File: src/rtl/sync_fifo_param.sv
// Single-clock FIFO with registered count and status flags and overflow/underflow pulses.
// Read data appears one cycle after an accepted rd_en; requests made while full or empty are dropped.
module sync_fifo_param #(
  parameter int DATA_W    = 8,
  parameter int ADDR_W    = 4,
  parameter int AFULL_TH  = 2**ADDR_W - 2,
  parameter int AEMPTY_TH = 2
) (
  input  logic              clk,
  input  logic              rst,
  input  logic              wr_en,
  input  logic [DATA_W-1:0] data_in,
  input  logic              rd_en,
  output logic [DATA_W-1:0] data_out,
  output logic              rd_valid,
  output logic [ADDR_W:0]   count,
  output logic              empty,
  output logic              full,
  output logic              almost_empty,
  output logic              almost_full,
  output logic              overflow,
  output logic              underflow
);
  localparam int DEPTH = 2**ADDR_W;
  localparam logic [ADDR_W:0] DEPTH_C  = (ADDR_W+1)'(DEPTH);
  localparam logic [ADDR_W:0] AFULL_C  = (ADDR_W+1)'(AFULL_TH);
  localparam logic [ADDR_W:0] AEMPTY_C = (ADDR_W+1)'(AEMPTY_TH);

  logic [DATA_W-1:0] mem [DEPTH];
  logic [ADDR_W-1:0] wr_ptr;
  logic [ADDR_W-1:0] rd_ptr;
  logic              wr_acc;
  logic              rd_acc;
  logic [ADDR_W:0]   count_next;

  // Acceptance looks only at the registered flags, so there is no combinational path from rd_en to write acceptance.
  assign wr_acc     = wr_en & ~full;
  assign rd_acc     = rd_en & ~empty;
  assign count_next = count + (ADDR_W+1)'(wr_acc) - (ADDR_W+1)'(rd_acc);

  always_ff @(posedge clk) begin
    if (wr_acc) begin
      mem[wr_ptr] <= data_in;
    end
  end

  always_ff @(posedge clk or posedge rst) begin
    if (rst) begin
      wr_ptr       <= '0;
      rd_ptr       <= '0;
      count        <= '0;
      data_out     <= '0;
      rd_valid     <= 1'b0;
      empty        <= 1'b1;
      full         <= 1'b0;
      almost_empty <= 1'b1;
      almost_full  <= 1'b0;
      overflow     <= 1'b0;
      underflow    <= 1'b0;
    end else begin
      if (wr_acc) begin
        wr_ptr <= wr_ptr + ADDR_W'(1);
      end
      if (rd_acc) begin
        rd_ptr   <= rd_ptr + ADDR_W'(1);
        data_out <= mem[rd_ptr];
      end
      rd_valid     <= rd_acc;
      count        <= count_next;
      // Flags come from count_next so they always agree with the registered count.
      empty        <= (count_next == '0);
      full         <= (count_next == DEPTH_C);
      almost_empty <= (count_next <= AEMPTY_C);
      almost_full  <= (count_next >= AFULL_C);
      overflow     <= wr_en & full;
      underflow    <= rd_en & empty;
    end
  end
endmodule

File: config.mk
export PLATFORM = ihp-sg13g2
export DESIGN_NAME = sync_fifo_param
export DESIGN_NICKNAME = d
export VERILOG_FILES = /design/src/rtl/sync_fifo_param.sv
export SDC_FILE = /design/constraint.sdc
export NUM_CORES = 1
export LEC_CHECK = 0
export ABC_AREA = 1
export BUFFER_PORTS_ARGS = -buffer_cell sg13g2_buf_2
export CORE_ASPECT_RATIO = 2
export CORE_MARGIN = 25
export CORE_UTILIZATION = 64
export DETAILED_ROUTE_END_ITERATION = 7
export PLACE_DENSITY = 0.95
export SLEW_MARGIN = 20
export SYNTH_ARGS = -nofsm -noshare
export SYNTH_HDL_FRONTEND = slang
export SYNTH_SLANG_ARGS = --single-unit
File: constraint.sdc
create_clock -name clk -period 1.6 [get_ports clk]
set_input_delay 0.32 -clock clk [delete_from_list [all_inputs] [get_ports clk]]
set_output_delay 0.32 -clock clk [all_outputs]
set_load 0.005 [all_outputs]
Word level (Yosys, flattened, before mapping)
Memory sizes are Yosys's and may differ from the RTL's. A register that Yosys moved wholly into a read port is not among the register bits.
Index checks and enable logic that the tools add are counted.
- register bits after elaboration: 20
- bits in writable memories: 128
- input bits: 12
- output and inout port bits: 20
- logic and storage cells: 27
- memories: 1
- $add $sub $neg: 4
- $lt $le $gt $ge: 2
- equal/unequal tests: 1
- multiplexer cells: 2
- bitwise logic cells: 6
- reductions and logical operators: 1
- memories (name ; depth ; width ; read ports ; clocked after memory_dff ; write ports ; line ; text):
    mem ; 16 ; 8 ; 1 ; 1 ; 1 ; 29 ; logic [DATA_W-1:0] mem [DEPTH];
- operators by type and width (kind ; count):
    4-bit by 1-bit adder with 4-bit output, second input constant ; 2
    5-bit by 1-bit adder with 5-bit output ; 1
    5-bit == test, second input constant ; 1
    5-bit by 4-bit greater-or-equal comparator with 1-bit output, second input constant ; 1
    5-bit by 2-bit less-or-equal comparator with 1-bit output, second input constant ; 1
    5-bit logical NOT ; 1
    5-bit by 1-bit subtractor with 5-bit output ; 1
    1-bit bitwise AND ; 4
    1-bit two-way mux ; 2
    1-bit inverter ; 2

Longest topological paths before layout
Gate-level depths: netlist of the first run.
- depth after elaboration: 5
- mapped depth: 12
- gate-level depth less buffers: 12

Worst setup path before layout of the first run
OpenSTA, ideal clock, no wires.
- path type: input-to-reg
- from: in rd_en
- to: reg almost_full
- library setup time: 0.119 ns
- data arrival time: 0.973 ns
- setup slack: 0.508 ns
- stages: 11
- buffers on the path: 0
- path through: nand2_2 -> inv_4 -> nand2_2 -> nand2_1 -> nand2_2 -> nand2_2 -> nand2_2 -> xnor2_1 -> nor2b_1 -> nand2_1 -> nand2_1
- longest elaborated chain between the ends: 3
- ends and longest elaborated chain (item ; line ; text):
    start: declaration ; 13 ; input logic rd_en,
    1-bit bitwise AND ; 38 ; assign rd_acc = rd_en & ~empty;
    5-bit by 1-bit subtractor with 5-bit output ; 39 ; assign count_next = count + (ADDR_W+1)'(wr_acc) - (ADDR_W+1)'(rd_acc);
    5-bit by 4-bit greater-or-equal comparator with 1-bit output ; 74 ; almost_full <= (count_next >= AFULL_C);
    end signal: assignment ; 74 ;
    end: declaration ; 20 ; output logic almost_full,
Every way passes these cells.
A chain may end at the register's enable or synchronous reset.

Worst setup path after layout of the first run
- from: reg full
- to: mem mem[4][2]
- longest elaborated chain between the ends: 4
- ends and longest elaborated chain (item ; line ; text):
    start: declaration ; 18 ; output logic full,
    start signal: assignment ; 72 ; full <= (count_next == DEPTH_C);
    1-bit inverter ; 37 ; assign wr_acc = wr_en & ~full;
    1-bit bitwise AND ; 37 ;
    1-bit two-way mux ; 42 ; if (wr_acc) begin
    1-bit two-way mux (not written as such) ; 43 ; mem[wr_ptr] <= data_in;
    end: declaration ; 29 ;
Every way passes these cells.

==> results of run 1 <==
==> placed cells by master, fill, tap and decap left out, drive strengths merged <==
cell type,synthesis,routed
a21oi,26,26
a22oi,17,17
and2,8,8
buf,56,172
dfrbpq,156,156
inv,36,40
nand2,191,191
nand2b,63,63
nand3,87,87
nand3b,1,1
nand4,3,3
nor2,11,11
nor2b,4,4
nor3,1,1
o21ai,131,131
tiehi,1,128
xnor2,11,11
xor2,1,1
==> worst register-to-register path, stage by stage (launching register included) <==
cell	delay, ps
dfrbpq_1	220
inv_2	60
nand2_2	130
nor2_2	220
nand3_1	410
buf_4	200
o21ai_1	110
==> stage by stage <==
step / setup slack (ps) / area (sq um)
floorplan: 507.5 / 14150
global placement: 245.1 / 14670
detailed placement: 179.0 / 14670
CTS: 180.8 / 16200
global route: 52.18 / 16200
finish: 108.6 / 16200
==> state kept, by name (all words and copies together) (netlist names) <==
signal,count
mem,128
full,1
almost_empty,1
count,5
underflow,1
data_out,8
rd_ptr,4
almost_full,1
empty,1
wr_ptr,4
overflow,1
rd_valid,1
==> metal layers <==
| layer | track usage (%) | up-vias | share of wire (%) |
|---|---|---|---|
| Metal3 | 14.07 | 725 | 34 |
| Metal4 | 3.993 | 29 | 18 |
| Metal2 | 33.03 | 3423 | 47 |
| Metal1 | - | 3157 | - |
| Metal5 | 0.05477 | - | 0.55 |
==> cell families after synthesis <==
group	share of synthesized area, %
buffers and inverters	5.376
flip-flops	57.76
other	0.05486
AO/OA/AOI/OAI	12.20
AND/OR/NAND/NOR	23.29
XOR/XNOR	1.317
==> where the power goes <==
part	switching [W]	total, W	internal [W]
combinational	0.00290	0.00456	0.00166
sequential	0.000788	0.00849	0.00770
clock	0.00136	0.00433	0.00297
total	0.00505	0.0174	0.0123
==> area by class of cell <==
cell class | instances | area share (%)
Clock inverter | 4 | 0.1344
Tie cell | 128 | 5.734
Sequential cell | 156 | 47.17
Multi-Input combinational cell | 555 | 30.06
Inverter | 36 | 1.288
Timing Repair Buffer | 123 | 6.328
Clock buffer | 49 | 9.284
==> worst paths after layout <==
path / from / slack, ps / end
min in group asynchronous: rst / 330 / count[2]
hold / removal: rd_en / 120 / underflow
hold reg to reg: mem[1][1] / 290 / mem[1][1]
setup reg to reg: full / 110 / mem[4][2]
max in group asynchronous: rst / 940 / wr_ptr[1]
setup / recovery: full / 110 / mem[4][2]
==> results.md, run 1 <==
- Routed wl Metal3: roughly 12000 microns
- Initial core utilization: 65.52%
- FP Rows: 53
- CP Data Required Time: 1830 ps
- Gpl congestion: 0.5361
- Port Buffer Count: 31
- Drt first pass iters: 5
- Outcome: complete, but fails checks
- Vias in the first global route: between 6000 and 7000
- Total Power: 0.01738 W
- Wire per inst: 32.22 microns
- Startpoint Class: flip-flop
- Layout Cells excl Fill: 1051
- DR vias: around 7300
- Post-DRT Antenna Nets: 0
- Fmax: 670.5 MHz
- Clock-pin slew on the worst setup and hold paths: roughly 30 ps
- Slew at the pin with the worst max-slew slack: 405.1 ps
- # setup viols final: 0
- R2R cell count: 6
- Setup tns final: 0 ps
- Total gr overflow: 0
- Pleak: 394.2 nW
- Top cells by count, synth: 173 x nand2_1, 156 x dfrbpq_1, 131 x o21ai_1, 87 x nand3_1, 63 x nand2b_1
- Ratio of cells with drive above 1 in the final layout: 12.37%
- Final core utilization: 80.22%
- PostCTS Resize Cnt: 0
- Mean Syn Cell Area: 16.46 sq um
- Root Buffer: buf_8
- Worst setup path class: reg2reg
- Final slew viol count: 0
- Routed Metal2 length: 16050 microns
- Multi-input gate area: a little under 5000 sq um
- Critical Path, Cell by Cell: inv_2 -> nand2_2 -> nor2_2 -> nand3_1 -> buf_4 -> o21ai_1
- DR WL Metal4: around 6000 microns
- Flops & latches, synth: 156
- Die width: between 150 and 200 microns
- CTS tree: built
- Drt initial violations: 956
- # Post-CTS Setup Buffers: 0
- Worst Path Buf+Inv: 2
- Final Hold Fails: 0
- Dpl cells: 998
- Hold depth: 2
- HPWL after DPL: between 20000 and 25000 microns
- Most frequent cell after synthesis: nand2_1
- Pins over their fanout limit: 1
- Fillers: between 600 and 700
- Setup crit end kind: flip-flop
- Antenna violations before repair: 0
- Die area: 38420 sq um
- CTS Hold Bufs: 0
- Clock Skew: 9.670 ps
- Diode count: 0
- First-pass GRT wire length: 52110 microns
- Post-synthesis sequential area ratio: 57.76%
- Critical path depth in cells: 6
- Post-synthesis cell type with the largest combined area: dfrbpq_1
- Synth Warn #: 1
- Core Region: approximately 20000 sq um
- Final wirelength: 33860 microns
- Netlist cell types: 25
- Hold Crit Class: in2reg
- Hold WS: about 120 ps
- Failing checks: fanout limit
- Global Route Usage Sum: 12.10%
- Largest cells by area after synthesis: dfrbpq_1 58%, nand2_1 9.5%, o21ai_1 9.0%
- Worst path top cell family by delay: simple AND/OR/NAND/NOR gates
- # H-tree levels: 5
- Seq. cell area: 7642 sq um
- Area grow syn2layout: 22.45%
- Pin count of the biggest net entering global routing: 17
- Slew headroom: 83.84%
- Max VDD drop: roughly 12000 uV
- Final cycle utilization of the critical path: 93.21%
- Max-cap violations: 0
- Clk buf depth: 3
- Syn Inst Count: between 800 and 900
- CP max stage cell: nand3_1
- Crit-path max FO: 8
- Final net count: ~1100
- TritonCTS buffer count: 49
- Well Taps: 0
- Min cycle time layout: between 1000 and 1500 ps
- Synth Flop Type: dfrbpq_1
- Crit path DAT: 1720 ps
- Vias per cell: 6.978
- Share of the synthesized area in the top cell type: between 50% and 60%
- DRC violations left: 0
- Mapped cell area: 13230 sq um
- Pwr Density: about 1100 nW/um^2
- Slowest stage delay, CP: 410 ps
- CTS Sinks: 156
- Clock Latency Late Sink: 380 ps
- RSZ-0062 raised after global routing: false
- Die Span Y: 253.3 microns
- Num ports: 32
No activity file was read; power rests on OpenSTA's default activity.
==> run 2: changes to the inputs <==
- CORE_UTILIZATION: 64 -> 54
- PLACE_DENSITY: 0.95 -> 0.89
- clock period: 1.6 -> 1.2 ns (I/O delays scaled with it)
==> results.md, run 2 (synthesis results as in run 1) <==
- Gr busiest metal: Metal2 (unchanged)
- Failing checks: fanout limit, setup timing (was fanout limit)
- Clock-pin slew on the worst setup and hold paths: 20 ps (was 30 ps)
- DRC violations left: 0 (unchanged)
- Clk buf depth: 3 (unchanged)
- Final core utilization: 70.13% (was 80.22%)
- # H-tree levels: 5 (unchanged)
- Clock Latency Late Sink: 370 ps (was 380 ps)
- Die width: 160.7 microns (was 151.7 microns)
- Startpoint Class: flip-flop (unchanged)
- Diode count: 0 (unchanged)
- Worst setup path class: reg2reg (unchanged)
- Crit path DAT: 1470 ps (was 1720 ps)
- Max VDD drop: 20760 uV (was 11740 uV)
- Fillers: 1000 (was 672)
- Max reg flops: 128 (unchanged)
- Fmax: 810.0 MHz (was 670.5 MHz)
- Core Region: 24100 sq um (was 20190 sq um)
- Gpl congestion: 0.5159 (was 0.5361)
- Crit-path max FO: 5 (was 8)
- R2R cell count: 10 (was 6)
- Pwr Density: 1397 nW/um^2 (was 1073 nW/um^2)
- Pleak: 595.5 nW (was 394.2 nW)
- Num ports: 32 (unchanged)
- Vias in the first global route: 6590 (was 6959)
- Max-cap violations: 0 (unchanged)
- Pins over their fanout limit: 1 (unchanged)
- Port Buffer Count: 31 (unchanged)
- Global Route Usage Sum: 9.726% (was 12.10%)
- Slew at the pin with the worst max-slew slack: 256.2 ps (was 405.1 ps)
- Area grow syn2layout: 27.73% (was 22.45%)
- CTS tree: built (unchanged)
- GR Util Metal4: 1.665% (was 3.993%)
- Setup crit end kind: flip-flop (unchanged)
- Initial core utilization: 54.90% (was 65.52%)
- Final net count: 1107 (was 1061)
- FP Rows: 58 (was 53)
- Die area: 43600 sq um (was 38420 sq um)
- Reg-to-Reg Start: empty (was full)
- Worst flop-to-flop path endpoint: full (was mem[4][2])
- CP Data Required Time: 1440 ps (was 1830 ps)
- Final slew viol count: 0 (unchanged)
- Die Span Y: 271.4 microns (was 253.3 microns)
- Final cycle utilization of the critical path: 102.9% (was 93.21%)
- Clock Skew: 6.790 ps (was 9.670 ps)
- Metal3 usage: 11.09% (was 14.07%)
- Outcome: complete, but fails checks (unchanged)
- Vias per cell: 6.443 (was 6.978)
- Leading cell type in the layout, fill and taps excluded: nand2_1 (unchanged)
- Total gr overflow: 0 (unchanged)
- Crit path launch: empty (was full)
- TritonCTS buffer count: 49 (unchanged)
- Most frequent cells in the layout: 168 x nand2_1, 153 x dfrbpq_1, 131 x o21ai_1, 128 x tiehi, 87 x nand3_1 (was 173 x nand2_1, 156 x dfrbpq_1, 131 x o21ai_1, 128 x tiehi, 87 x nand3_1)
- Drt first pass iters: 5 (unchanged)
- Root Buffer: buf_8 (unchanged)
- Drt initial violations: 716 (was 956)
- Reg with most FFs: mem (unchanged)
- Hold depth: 2 (unchanged)
- Min cycle time layout: 1235 ps (was 1491 ps)
- Hold WS: 43.33 ps (was 120.1 ps)
- Most Frequent Cell on Critical Path: nand2_2
- Antenna violations before repair: 0 (unchanged)
- RSZ-0062 raised after global routing: true (was false)
- Wire per inst: 29.33 microns (was 32.22 microns)
- CTS Sinks: 156 (unchanged)
- # setup viols final: 2 (was 0)
- Well Taps: 0 (unchanged)
- Metal2 GRT Util: 28.49% (was 33.03%)
- Slew headroom: 89.78% (was 83.84%)
- CP max stage cell: dfrbpq_2 (was nand3_1)
- Ratio of cells with drive above 1 in the final layout: 17.05% (was 12.37%)
- Hold Crit Class: in2reg (unchanged)
- Final wirelength: 32180 microns (was 33860 microns)
- Final Hold Fails: 0 (unchanged)
- CTS Hold Bufs: 0 (unchanged)
- DR vias: 7068 (was 7334)
- R2R Setup Slk: -30 ps (was 110 ps)
- Final worst slack: -34.62 ps (was 108.6 ps)
- Post-DRT Antenna Nets: 0 (unchanged)
- First-pass GRT wire length: 47130 microns (was 52110 microns)
- Slowest stage delay, CP: 200 ps (was 410 ps)
- Critical Path, Cell by Cell: nand2_2 -> inv_4 -> nand2_2 -> buf_1 -> nand2_2 -> nand2_2 -> xnor2_1 -> nor2_2 -> nand2_2 -> nor3_2 (was inv_2 -> nand2_2 -> nor2_2 -> nand3_1 -> buf_4 -> o21ai_1)
- Pin count of the biggest net entering global routing: 17 (unchanged)
- HPWL after DPL: 21990 microns (was 20660 microns)
- Biggest registers after layout: mem (128), data_out (8), count (5) (unchanged)
- Worst setup path end: full (was mem[4][2])
run 2: changes by cell type in the layout (fill, tap and decap cells not counted), sizes merged:
| cell | before | now |
|---|---|---|
| buf | 172 | 218 |
run 2: report_power, final:
part,total (W),switching (W),internal [W]
combinational,0.00657,0.00382,0.00275
clock,0.00576,0.00180,0.00396
sequential,0.0113,0.00101,0.0103
run 2: metrics by stage:
step           TNS (ps)  std cells  worst slack [ps]  power, W  instance area, sq um
5_1_grt          -510.3       1097            -77.39   0.02457                 16900
4_1_cts               0       1088             2.636   0.02323                 16750
3_3_place_gp          0       1032             23.22   0.01687                 15180
2_1_floorplan         0        931             187.5   0.01468                 14150
6_report         -53.34       1097            -34.62   0.02361                 16900
3_5_place_dp     -479.6       1033            -109.0   0.01719                 15190
run 2: worst min-delay path by stage:
stage | from | end | slack, ps
after floorplan | empty | underflow | 250
after global placement | mem[0][6] | mem[0][6] | 270
after detailed placement | mem[0][6] | mem[0][6] | 280
after CTS | wr_en | overflow | 30
after global routing | rd_en | underflow | 20
final | rd_en | underflow | 40
run 2: critical path: cells and delay by family, from the launching register on:
family | cells | cell delay (ps)
flops | 1 | 200
xor+xnor | 1 | 150
simple gates | 7 | 590
buf+inv | 2 | 150
run 2: final cells by class:
class	count	area [sq um]	area share, %
clock buffer	49	1504	8.901
clock inverter	4	21.77	0.1288
inverter	36	212.3	1.256
multi-input combinational	555	4899	28.99
sequential	156	7648	45.25
tie	128	929.0	5.497
timing repair buffer	169	1686	9.974
run 2: repair_timing:
| action | CTS | global route |
|---|---|---|
| setup buffers | 2 | 9 |
| pin swaps | 2 | 18 |
| resized for setup | 6 | 22 |
| setup endpoints to repair | 12 | 25 |
run 2: routing by layer:
layer | routed length [microns] | share of wire, % | up-vias
Metal4 | 4720 | 15 | 6
Metal5 | 16 | 0.050 | -
Metal2 | 16670 | 52 | 3239
Metal3 | 10770 | 33 | 570
Metal1 | - | - | 3253
==> run 3: changes to the inputs <==
- PLACE_DENSITY: 0.89 -> 0.81
- RECOVER_POWER: default -> 25
==> results.md, run 3 (synthesis results as in run 1) <==
- Port Buffer Count: 31 (unchanged)
- DR WL Metal4: 3054 microns (was 4720 microns)
- RSZ-0062 raised after global routing: true (unchanged)
- CTS Sinks: 156 (unchanged)
- Routed Metal2 length: 15830 microns (was 16670 microns)
- Leading cell type in the layout, fill and taps excluded: nand2_1 (unchanged)
- Failing checks: fanout limit, setup timing (unchanged)
- Clock Latency Late Sink: 370 ps (about the same)
- Worst setup path class: reg2reg (unchanged)
- Setup crit end kind: flip-flop (unchanged)
- R2R Setup Slk: -30 ps (about the same)
- Clock Skew: 12.19 ps (was 6.790 ps)
- Final worst slack: -28.68 ps (was -34.62 ps)
- Well Taps: 0 (unchanged)
- Num ports: 32 (unchanged)
- Clk buf depth: 3 (unchanged)
- Layout Cells excl Fill: 1090 (was 1097)
- Outcome: complete, but fails checks (unchanged)
- Slew headroom: 89.88% (was 89.78%)
- Max VDD drop: 17010 uV (was 20760 uV)
- TritonCTS buffer count: 49 (unchanged)
- Pleak: 576.8 nW (was 595.5 nW)
- Biggest registers after layout: mem (128), data_out (8), count (5) (unchanged)
- Crit path DAT: 1440 ps (was 1470 ps)
- Placed Area: 15180 sq um (was 15190 sq um)
- Root Buffer: buf_8 (unchanged)
- CP Data Required Time: 1410 ps (was 1440 ps)
- Max-cap violations: 0 (unchanged)
- Global Route Usage Sum: 8.785% (was 9.726%)
- Drt initial violations: 413 (was 716)
- Final slew viol count: 0 (unchanged)
- Die area: 43600 sq um (unchanged)
- Ratio of cells with drive above 1 in the final layout: 17.06% (was 17.05%)
- Min cycle time layout: 1229 ps (was 1235 ps)
- # H-tree levels: 5 (unchanged)
- Total Power: 0.02320 W (was 0.02361 W)
- Die Span Y: 271.4 microns (unchanged)
- Core Region: 24100 sq um (unchanged)
- Max reg flops: 128 (unchanged)
- Clock-pin slew on the worst setup and hold paths: 30 ps (was 20 ps)
- Vias in the first global route: 6129 (was 6590)
- Final Hold Fails: 0 (unchanged)
- Dpl cells: 1025 (was 1033)
- Drt first pass iters: 4 (was 5)
- Antenna violations before repair: 0 (unchanged)
- Startpoint Class: flip-flop (unchanged)
- # setup viols final: 2 (unchanged)
- CTS tree: built (unchanged)
- First-pass GRT wire length: 42710 microns (was 47130 microns)
- Pins over their fanout limit: 1 (unchanged)
- Pin count of the biggest net entering global routing: 17 (unchanged)
- Most frequent cells in the layout: 167 x nand2_1, 153 x dfrbpq_1, 131 x o21ai_1, 128 x tiehi, 87 x nand3_1 (was 168 x nand2_1, 153 x dfrbpq_1, 131 x o21ai_1, 128 x tiehi, 87 x nand3_1)
- Cell area after layout: 16900 sq um (about the same)
- HPWL after DPL: 20900 microns (was 21990 microns)
- DR vias: 6538 (was 7068)
- Hold Crit Class: in2reg (unchanged)
- Wire per inst: 26.45 microns (was 29.33 microns)
- Total gr overflow: 0 (unchanged)
- Slew at the pin with the worst max-slew slack: 253.7 ps (was 256.2 ps)
- Final cycle utilization of the critical path: 102.4% (was 102.9%)
- Area grow syn2layout: 27.77% (was 27.73%)
- Final net count: 1100 (was 1107)
- Fmax: 813.9 MHz (was 810.0 MHz)
- Hold WS: 55.45 ps (was 43.33 ps)
- Final wirelength: 28830 microns (was 32180 microns)
- Post-DRT Antenna Nets: 0 (unchanged)
- Routed wl Metal3: 9939 microns (was 10770 microns)
- Initial core utilization: 54.90% (unchanged)
- Die width: 160.7 microns (unchanged)
- Gpl congestion: 0.5237 (was 0.5159)
- Pwr Density: 1373 nW/um^2 (was 1397 nW/um^2)
- Reg with most FFs: mem (unchanged)
- DRC violations left: 0 (unchanged)
- Pre-CTS setup slack: -190.2 ps (was -109.0 ps)
- FP Rows: 58 (unchanged)
- Crit-path max FO: 6 (was 5)
- Diode count: 0 (unchanged)
- Vias per cell: 5.998 (was 6.443)
run 3: cell count changes in the layout (fill, tap and decap cells not counted), sizes merged:
cell / change
buf: -8
dlygate4sd3: +1
run 3: repair_timing:
| item | in CTS | in global routing |
|---|---|---|
| setup endpoints to repair | 10 | 25 |
| endpoints found under the hold margin | 0 | 1 |
| pin swaps | 8 | 13 |
| gates resized for setup | 9 | 20 |
| hold buffers | 0 | 1 |
| setup buffers | 5 | 7 |
run 3: cell type report:
type | count | area, sq um
sequential | 156 | 7648
clock buffer | 49 | 1504
inverter | 36 | 212.3
multi-input combinational | 555 | 4908
fill | 1089 | 7194
tie | 128 | 929.0
timing repair buffer | 162 | 1682
clock inverter | 4 | 21.77
run 3: per-layer routing:
metal / global-route usage [%] / vias up / part of all wire (%)
Metal5: 0 / - / 0.0069
Metal4: 1.457 / 2 / 11
Metal3: 10.49 / 327 / 34
Metal2: 25.16 / 2962 / 55
Metal1: - / 3247 / -
run 3: worst paths after layout:
kind,startpoint,endpoint,depth (start not counted)
setup / recovery,empty,empty,9
hold / removal,wr_en,overflow,3
setup reg to reg,empty,empty,9
hold reg to reg,mem[8][5],mem[8][5],2
max in group asynchronous,rst,count[2],3
min in group asynchronous,rst,rd_ptr[0],2
run 3: critical path, cell delays in order, from the launching register on:
cell and delay, ps:
dfrbpq_2 190, nand2_2 90, inv_4 50, nand2_2 120, nand2_2 70, nand2_2 100
nand2_2 60, nand2_2 50, xnor2_1 160, nand4_1 190
run 3: where the power goes:
group | internal, W | switching [W]
logic | 0.00269 | 0.00368
clock network | 0.00396 | 0.00177
registers | 0.0103 | 0.000831
run 3: per-stage QoR:
stage               TNS (ps)  util [%]
finish                -28.85     70.15
CTS                        0     69.63
global placement      -21.61     62.96
global route          -396.4     70.15
detailed placement    -889.7     63.00
floorplan                  0         -
